`config.mk`:
```
export PLATFORM = ihp-sg13g2
export DESIGN_NAME = uart_tx_scheduler
export DESIGN_NICKNAME = d
export VERILOG_FILES = /design/src/rtl/uart_tx_scheduler_pkg.sv /design/src/rtl/uart_tx_scheduler_rr_pick.sv /design/src/rtl/uart_tx_scheduler.sv
export SDC_FILE = /design/constraint.sdc
export NUM_CORES = 1
export LEC_CHECK = 0
export BUFFER_PORTS_ARGS = -buffer_cell sg13g2_buf_2
export CORE_MARGIN = 22
export CORE_UTILIZATION = 56
export DETAILED_ROUTE_END_ITERATION = 10
export GPL_TIMING_DRIVEN = 0
export PLACE_DENSITY = 0.86
export SETUP_SLACK_MARGIN = 0.5
export SYNTH_ARGS = -nofsm -noshare
export SYNTH_HDL_FRONTEND = slang
export SYNTH_SLANG_ARGS = --single-unit
```
`constraint.sdc`:
```
create_clock -name Clock -period 1.48 [get_ports Clock]
set_input_delay 0.296 -clock Clock [delete_from_list [all_inputs] [get_ports Clock]]
set_output_delay 0.296 -clock Clock [all_outputs]
set_load 0.005 [all_outputs]
```
`src/rtl/uart_tx_scheduler_pkg.sv`:
```
// Shared IO definitions for the UART transmit scheduler: FSM encoding, byte width
// and the index-width helper used by the arbiter and its selector.
package uart_tx_scheduler_pkg;

    localparam int BYTE_W = 8;

    typedef enum logic {
        IDLE = 1'b0,
        XFER = 1'b1
    } state_e;

    // Width of an index into an n-entry vector; never zero so ports stay legal.
    function automatic int idx_width(input int n);
        return (n > 1) ? $clog2(n) : 1;
    endfunction

endpackage

```
`src/rtl/uart_tx_scheduler_rr_pick.sv`:
```
// Combinational round-robin selector: first set request at or above ptr, with wrap.
// Returns the one-hot grant, its index, and whether any request was set.
module rr_pick
    import uart_tx_scheduler_pkg::*;
#(
    parameter int N     = 2,
    parameter int IDX_W = idx_width(N)
) (
    input  logic [N-1:0]     req,
    input  logic [IDX_W-1:0] ptr,
    output logic [N-1:0]     gnt,
    output logic [IDX_W-1:0] idx,
    output logic             found
);

    logic [IDX_W-1:0] cand;

    // NOTE: every output is given a default before the search so no path infers a latch.
    always_comb begin
        gnt   = '0;
        idx   = '0;
        found = 1'b0;
        cand  = '0;
        for (int k = 0; k < N; k++) begin
            cand = IDX_W'((int'(ptr) + k) % N);
            if (!found && req[cand]) begin
                found     = 1'b1;
                gnt[cand] = 1'b1;
                idx       = cand;
            end
        end
    end

endmodule

```
`src/rtl/uart_tx_scheduler.sv`:
```
// Round-robin scheduler sharing one UART TX channel among NUM_REQ byte streams,
// with optional packet locking, a burst cap and a one-byte registered holding stage.
module uart_tx_scheduler
    import uart_tx_scheduler_pkg::*;
#(
    parameter int NUM_REQ      = 2,
    parameter int LOCK_PACKETS = 1,
    parameter int MAX_BURST    = 16
) (
    input  logic                      Clock,
    input  logic                      Reset,
    input  logic [NUM_REQ-1:0]        Req_valid,
    input  logic [BYTE_W*NUM_REQ-1:0] Req_data,
    input  logic [NUM_REQ-1:0]        Req_last,
    output logic [NUM_REQ-1:0]        Req_ready,
    output logic [BYTE_W-1:0]         DataIn,
    output logic                      DataInValid,
    input  logic                      DataInReady,
    output logic [NUM_REQ-1:0]        Grant,
    output logic                      Busy
);

    localparam int IDX_W = idx_width(NUM_REQ);

    state_e              state_q, state_d;
    logic [NUM_REQ-1:0]  grant_q, grant_d;
    logic [IDX_W-1:0]    gidx_q,  gidx_d;
    logic [IDX_W-1:0]    ptr_q,   ptr_d;
    logic [7:0]          burst_q, burst_d;
    logic [BYTE_W-1:0]   data_q,  data_d;
    logic                valid_q, valid_d;

    logic [NUM_REQ-1:0]  pick_gnt;
    logic [IDX_W-1:0]    pick_idx;
    logic                pick_found;

    logic                hold_free, accept, release_g;
    logic                sel_valid, sel_last;
    logic [BYTE_W-1:0]   sel_byte;
    logic [8:0]          burst_inc;

    rr_pick #(.N(NUM_REQ), .IDX_W(IDX_W)) u_pick (
        .req   (Req_valid),
        .ptr   (ptr_q),
        .gnt   (pick_gnt),
        .idx   (pick_idx),
        .found (pick_found)
    );

    always_comb begin
        sel_valid = 1'b0;
        sel_last  = 1'b0;
        sel_byte  = '0;
        for (int i = 0; i < NUM_REQ; i++) begin
            if (IDX_W'(i) == gidx_q) begin
                sel_valid = Req_valid[i];
                sel_last  = Req_last[i];
                sel_byte  = Req_data[i*BYTE_W +: BYTE_W];
            end
        end

        // The hold may refill in the same cycle it drains.
        hold_free = !valid_q || DataInReady;
        accept    = (state_q == XFER) && sel_valid && hold_free;
        burst_inc = {1'b0, burst_q} + 9'd1;
        release_g = accept && ((LOCK_PACKETS == 0) || sel_last ||
                               (burst_inc == 9'(MAX_BURST)));
        Req_ready = (state_q == XFER) ? (grant_q & {NUM_REQ{hold_free}}) : '0;

        state_d = state_q;
        grant_d = grant_q;
        gidx_d  = gidx_q;
        ptr_d   = ptr_q;
        burst_d = burst_q;
        data_d  = data_q;
        valid_d = valid_q;

        case (state_q)
            IDLE: begin
                if (pick_found) begin
                    state_d = XFER;
                    grant_d = pick_gnt;
                    gidx_d  = pick_idx;
                    burst_d = '0;
                end
            end
            XFER: begin
                if (accept) burst_d = burst_inc[7:0];
                if (release_g) begin
                    state_d = IDLE;
                    grant_d = '0;
                    ptr_d   = (gidx_q == IDX_W'(NUM_REQ - 1)) ? '0 : gidx_q + IDX_W'(1);
                end
            end
            default: state_d = IDLE;
        endcase

        if (accept) begin
            data_d  = sel_byte;
            valid_d = 1'b1;
        end else if (DataInReady) begin
            valid_d = 1'b0;
        end
    end

    // NOTE: non-blocking assignments so every flop samples the pre-edge values.
    always_ff @(posedge Clock) begin
        if (Reset) begin
            state_q <= IDLE;
            grant_q <= '0;
            gidx_q  <= '0;
            ptr_q   <= '0;
            burst_q <= '0;
            data_q  <= '0;
            valid_q <= 1'b0;
        end else begin
            state_q <= state_d;
            grant_q <= grant_d;
            gidx_q  <= gidx_d;
            ptr_q   <= ptr_d;
            burst_q <= burst_d;
            data_q  <= data_d;
            valid_q <= valid_d;
        end
    end

    assign DataIn      = data_q;
    assign DataInValid = valid_q;
    assign Grant       = grant_q;
    assign Busy        = (|grant_q) || valid_q;

endmodule

```
==> results of run 1 <==
==> metrics by stage <==
step / cell area (um^2) / power, uW
final: 3080 / 1260
after global routing: 3080 / 1300
after CTS: 2960 / 1240
after detailed placement: 2670 / 1010
after global placement: 2640 / 1000
after floorplan: 2310 / 944
==> metal layers <==
| layer | track usage | wire, um |
|---|---|---|
| Metal2 | 0.201 | 2990 |
| Metal3 | 0.0869 | 1950 |
| Metal4 | 0 | 417 |
| Metal5 | 0 | 0 |
==> state kept, by name, indices dropped and copies added, names as in the netlist <==
signal       count
Grant            2
ptr_q            1
burst_q          8
DataInValid      1
gidx_q           1
DataIn           8
state_q          1
==> cell type report <==
type / count / area (um^2) / share of cell area
tie: 22 / 160 / 0.0518
sequential: 22 / 1090 / 0.352
inverter: 4 / 21.8 / 0.00707
multi-input combinational: 97 / 1050 / 0.342
buffer: 6 / 83.5 / 0.0271
timing repair buffer: 56 / 622 / 0.202
clock buffer: 5 / 45.4 / 0.0147
clock inverter: 2 / 10.9 / 0.00353
==> path summary, 6_finish.rpt <==
| check | from | to | slack, ns | cells past startpoint |
|---|---|---|---|---|
| setup / recovery | gidx_q | burst_q[0] | 0.42 | 7 |
| hold / removal | Reset | DataIn[1] | 0.28 | 2 |
| setup reg to reg | gidx_q | burst_q[0] | 0.42 | 7 |
| hold reg to reg | DataIn[6] | DataIn[6] | 0.34 | 2 |
==> worst reg2reg max path: cells and delay by family (launching register included) <==
kind / cells / stage delay (ns)
DFF: 1 / 0.21
buffers and inverters: 3 / 0.26
and+or+nand+nor: 2 / 0.16
muxes: 1 / 0.19
AOI/OAI and AO/OA: 1 / 0.10
==> placed cells by master (no fill, tap or decap), types with 2 or more instances in the layout <==
cell type   n
buf_2      46
nor2_2      4
nand2b_1    3
nor3_2      4
and2_1      6
nand2_1     8
buf_1      12
nand4_1     4
tiehi      22
dfrbpq_2    4
a21oi_1     9
a21oi_2     2
buf_8       6
or3_1       3
nand3_1     4
inv_1       6
o21ai_1     7
nor2_1     17
dfrbpq_1   18
buf_16      2
nor3_1      5
mux2_1     11
==> kinds of logic after synthesis <==
family | after synthesis | synth area share
AND/OR/NAND/NOR | 64 | 0.260
flip-flops | 22 | 0.500
AO/OA/AOI/OAI | 20 | 0.0934
multiplexers | 12 | 0.102
buffers and inverters | 10 | 0.0353
XOR/XNOR | 1 | 0.00673
other | 1 | 0.00336
==> power breakdown <==
group | switching (uW) | internal, uW
sequential | 13.5 | 837
clock | 130 | 71.7
combinational | 95.4 | 113
total | 239 | 1020
==> timing repair <==
item,CTS,global route
pin swaps,5,12
setup buffers,10,5
resized for setup,25,11
cloned,0,0
endpoints found under the setup margin,20,24
==> impl_metrics.yaml, run 1 <==
die:
  die_h_um: 106
  row_count: 16
  tap_cells: 0
  dieArea_um2: 11200
  start_util: 0.576
  fp.coreArea_um2: 3740
  die_x_um: 106
  pin_count: 37
drt:
  post_drt_wl_per_cell_um: 25.1
  finalWirelength_mm: 5.37
  avgViaCountPerCell: 5.79
  num_vias: 1238
  firstDrtPassIters: 4
  ant_nets: 0
  first_iter_violations: 101
  drc_errors: 0
timing:
  fin_crit_ns: 1.06
  whs_ns: 0.283
  final.setup.tns_ns: 0
  tightest_slew_ns: 0.218
  finClkSkew_ns: 0.00863
  setup_violations: 0
  drv_fanout: 0
  hold_viol: 0
  timing.final.ws_setup_ns: 0.423
  rsz0062_at_grt: "true"
  fin_crit_sh: 0.714
  slew_headroom: 0.913
  fmax_ghz: 0.946
  report.final.slew_viol_count: 0
critical_path:
  path_cells: "mux2_2, nand3_1, buf_2, buf_8, buf_16, nand3_1, a21oi_1"
  critPathLaunchType: "flip-flop"
  crit_path_end_kind: "flip-flop"
  crit_arrival_ns: 1.13
  cp_data_required_time_ns: 1.55
  timing.critical_path.buf_inv: 3
  cpPeakStageDelay_ns: 0.21
  critPathTopFamily: "buffers and inverters"
  slowest_stage: "dfrbpq_2"
  crit_type: "reg -> reg"
  cp_max_fo: 8
  crit_path_frequent_cell: "nand3_1"
cells_and_area:
  layout-drive-gt1-share: 0.341
  antennaDiodeCount: 0
  fin_nets: 237
  instances_no_fill: 214
  utilization: 0.823
  n_fill_cell: 136
  syn2layout_area_growth_pct: 42.8
logic_synthesis:
  syn_area_per_cell_um2: 16.6
  syn_inst: 130
  yosysMostFrequentCell: "dfrbpq_1"
  syn-cell-area_um2: 2160
  yosysWarningCount: 1
  synth_ff_type: "dfrbpq_1"
  synth.distinct_cells: 28
  yosysSeqAreaShare: 0.500
  synthTopCellsByArea: "dfrbpq_1 (50%), mux2_1 (9.3%), nor2_1 (7.1%)"
  synth_seq_cells: 22
  synth_top_area_share: 0.500
  yosysTopAreaCell: "dfrbpq_1"
  synth_common_cells: "dfrbpq_1 (22), nor2_1 (21), mux2_1 (11)"
clock_network:
  cts_buffer_depth: 2
  insertion_delay_ns: 0.21
  cts_hold_buf: 0
  cts_root_buf: "buf_2"
  clock_sinks: 22
  path_clk_slew_ns: 0.07
  cts_tree: "built"
  h-tree-depth: 2
  cts-buffers-inserted: 5
place:
  numPortBuffers: 36
  dp_cells: 192
  preCtsSetupSlack_ns: 0.155
  gp_congestion: 0.553
  dp_hpwl_mm: 3.79
global_routing:
  grt_pass1_wl_mm: 7.93
  track_usage: 0.0678
  antenna_found_initial: 0
  grt_overflow: 0
  grt_max_degree: 9
  grt_pass1_vias: 1164
job:
  drv_cap: 0
power:
  p_leak_uw: 0.0672
  irDropWorstVdd_mv: 4.81
  p_per_area_nw_per_um2: 409
status:
  outcome: "finished, final reports clean"
worst_hold_path:
  hold_class: "in -> reg"
(Power assumes the default switching activity.)
==> run 2, diff against run 1 <==
--- a/config.mk
+++ b/config.mk
@@ -7,10 +7,10 @@
 export LEC_CHECK = 0
 export BUFFER_PORTS_ARGS = -buffer_cell sg13g2_buf_2
 export CORE_MARGIN = 22
-export CORE_UTILIZATION = 56
+export CORE_UTILIZATION = 52
 export DETAILED_ROUTE_END_ITERATION = 10
 export GPL_TIMING_DRIVEN = 0
-export PLACE_DENSITY = 0.86
+export PLACE_DENSITY = 0.8
 export SETUP_SLACK_MARGIN = 0.5
 export SYNTH_ARGS = -nofsm -noshare
 export SYNTH_HDL_FRONTEND = slang
==> constraint.sdc (replaced) <==
create_clock -name Clock -period 1.1 [get_ports Clock]
set_input_delay 0.22 -clock Clock [delete_from_list [all_inputs] [get_ports Clock]]
set_output_delay 0.22 -clock Clock [all_outputs]
set_load 0.005 [all_outputs]
==> impl_metrics.yaml, run 2 (synthesis results as in run 1) <==
place:
  gp_congestion: 0.546
  numPortBuffers: 36
  dp_hpwl_mm: 3.60
  dp_cells: 192
drt:
  finalWirelength_mm: 6.67
  ant_nets: 0
  firstDrtPassIters: 4
  post_drt_wl_per_cell_um: 27.4
  num_vias: 1436
  avgViaCountPerCell: 5.91
  first_iter_violations: 142
  drc_errors: 0
critical_path:
  cp_max_fo: 8
  cp_data_required_time_ns: 1.17
  crit_type: "reg -> reg"
  crit_path_end_kind: "flip-flop"
  critPathLaunchType: "flip-flop"
  rrSetupSlack_ns: -0.004
  crit_arrival_ns: 1.17
worst_hold_path:
  hold_class: "in -> reg"
die:
  pin_count: 37
  die_x_um: 108
  die_h_um: 108
  fp.coreArea_um2: 3890
  start_util: 0.555
  row_count: 16
  dieArea_um2: 11800
  tap_cells: 0
power:
  internal_power_uw: 1420
  p_leak_uw: 0.0629
  p_per_area_nw_per_um2: 522
  pwr-share-seq: 0.642
  finalPower_uw: 1780
  power_frac_comb: 0.202
  irDropWorstVdd_mv: 5.28
  p_switching_uw: 368
  clkPwrFrac: 0.156
  sw_frac_of_total: 0.207
timing:
  timing.final.ws_setup_ns: -0.00351
  finClkSkew_ns: 0.00784
  tightest_slew_ns: 0.274
  fin_crit_ns: 1.10
  fin_crit_sh: 1.00
  hold_viol: 0
  drv_fanout: 0
  report.final.slew_viol_count: 0
  fmax_ghz: 0.906
  rsz0062_at_grt: "true"
  whs_ns: 0.205
  setup_violations: 1
  slew_headroom: 0.891
cells_and_area:
  instances_no_fill: 243
  register_area_um2: 1100
  most-common-layout-cells: "buf_2 (48), buf_1 (38), tiehi (22)"
  layout_commonest_cell: "buf_2"
  fin_nets: 266
  antennaDiodeCount: 0
  multi_input_area_um2: 1120
  n_fill_cell: 114
  layout-drive-gt1-share: 0.403
  syn2layout_area_growth_pct: 58.5
clock_network:
  clock_sinks: 22
  h-tree-depth: 2
  cts-buffers-inserted: 5
  cts_hold_buf: 0
  cts_buffer_depth: 2
  cts_tree: "built"
  path_clk_slew_ns: 0.07
  insertion_delay_ns: 0.20
  cts_root_buf: "buf_2"
job:
  drv_cap: 0
global_routing:
  grt_pass1_wl_mm: 8.69
  track_usage: 0.0676
  grt_overflow: 0
  grt_pass1_vias: 1316
  grt_max_degree: 9
  antenna_found_initial: 0
status:
  outcome: "finished with violations"
  violations: "setup timing"
## run 2: stage by stage
step	cell area (um^2)	utilization	worst slack (ns)	setup TNS (ns)
CTS	3200	0.823	0.0940	0
global route	3420	0.879	-0.0267	-0.0338
finish	3420	0.879	-0.00351	-0.00351
floorplan	2340	-	0.194	0
detailed placement	2710	0.696	-0.117	-0.912
global placement	2670	0.687	0.0520	0
## run 2: power groups by stage
stage	clock network [uW]	logic, uW	registers (uW)
global placement	0	197	1160
detailed placement	0	208	1160
global route	306	382	1140
finish	279	361	1150
floorplan	0	119	1160
CTS	272	289	1140
## run 2: path summary, 6_finish.rpt
check / from / endpoint / cells past startpoint
worst max-delay path: gidx_q / burst_q[1] / 7
worst min-delay path: Reset / DataIn[1] / 2
worst max register to register: gidx_q / burst_q[1] / 7
worst min register to register: DataIn[1] / DataIn[1] / 2
## run 2: worst max-delay path: stages (launching register included)
cell	delay, ns
dfrbpq_2	0.21
mux2_2	0.15
buf_2	0.08
and3_2	0.15
buf_8	0.09
buf_16	0.07
nand3b_1	0.12
a21oi_1	0.12
## run 2: layout make-up
cell class	count	share of cell area
plain buffers	6	0.0244
clock inverters	2	0.00318
flip-flops and latches	22	0.321
tie cells	22	0.0467
repair buffers	85	0.256
clock buffers	5	0.0133
inverters	4	0.00796
multi-input cells	97	0.328
## run 2: layer usage
metal / global-route usage / vias up / routed length, um
Metal5: 0 / - / 0
Metal4: 0.00121 / 0 / 572
Metal3: 0.0884 / 100 / 2430
Metal2: 0.195 / 667 / 3670
Metal1: - / 669 / -
## run 2: what timing repair did
action,CTS,global route
setup buffers,32,12
endpoints found under the setup margin,36,36
pin swaps,26,9
gates resized for setup,40,18
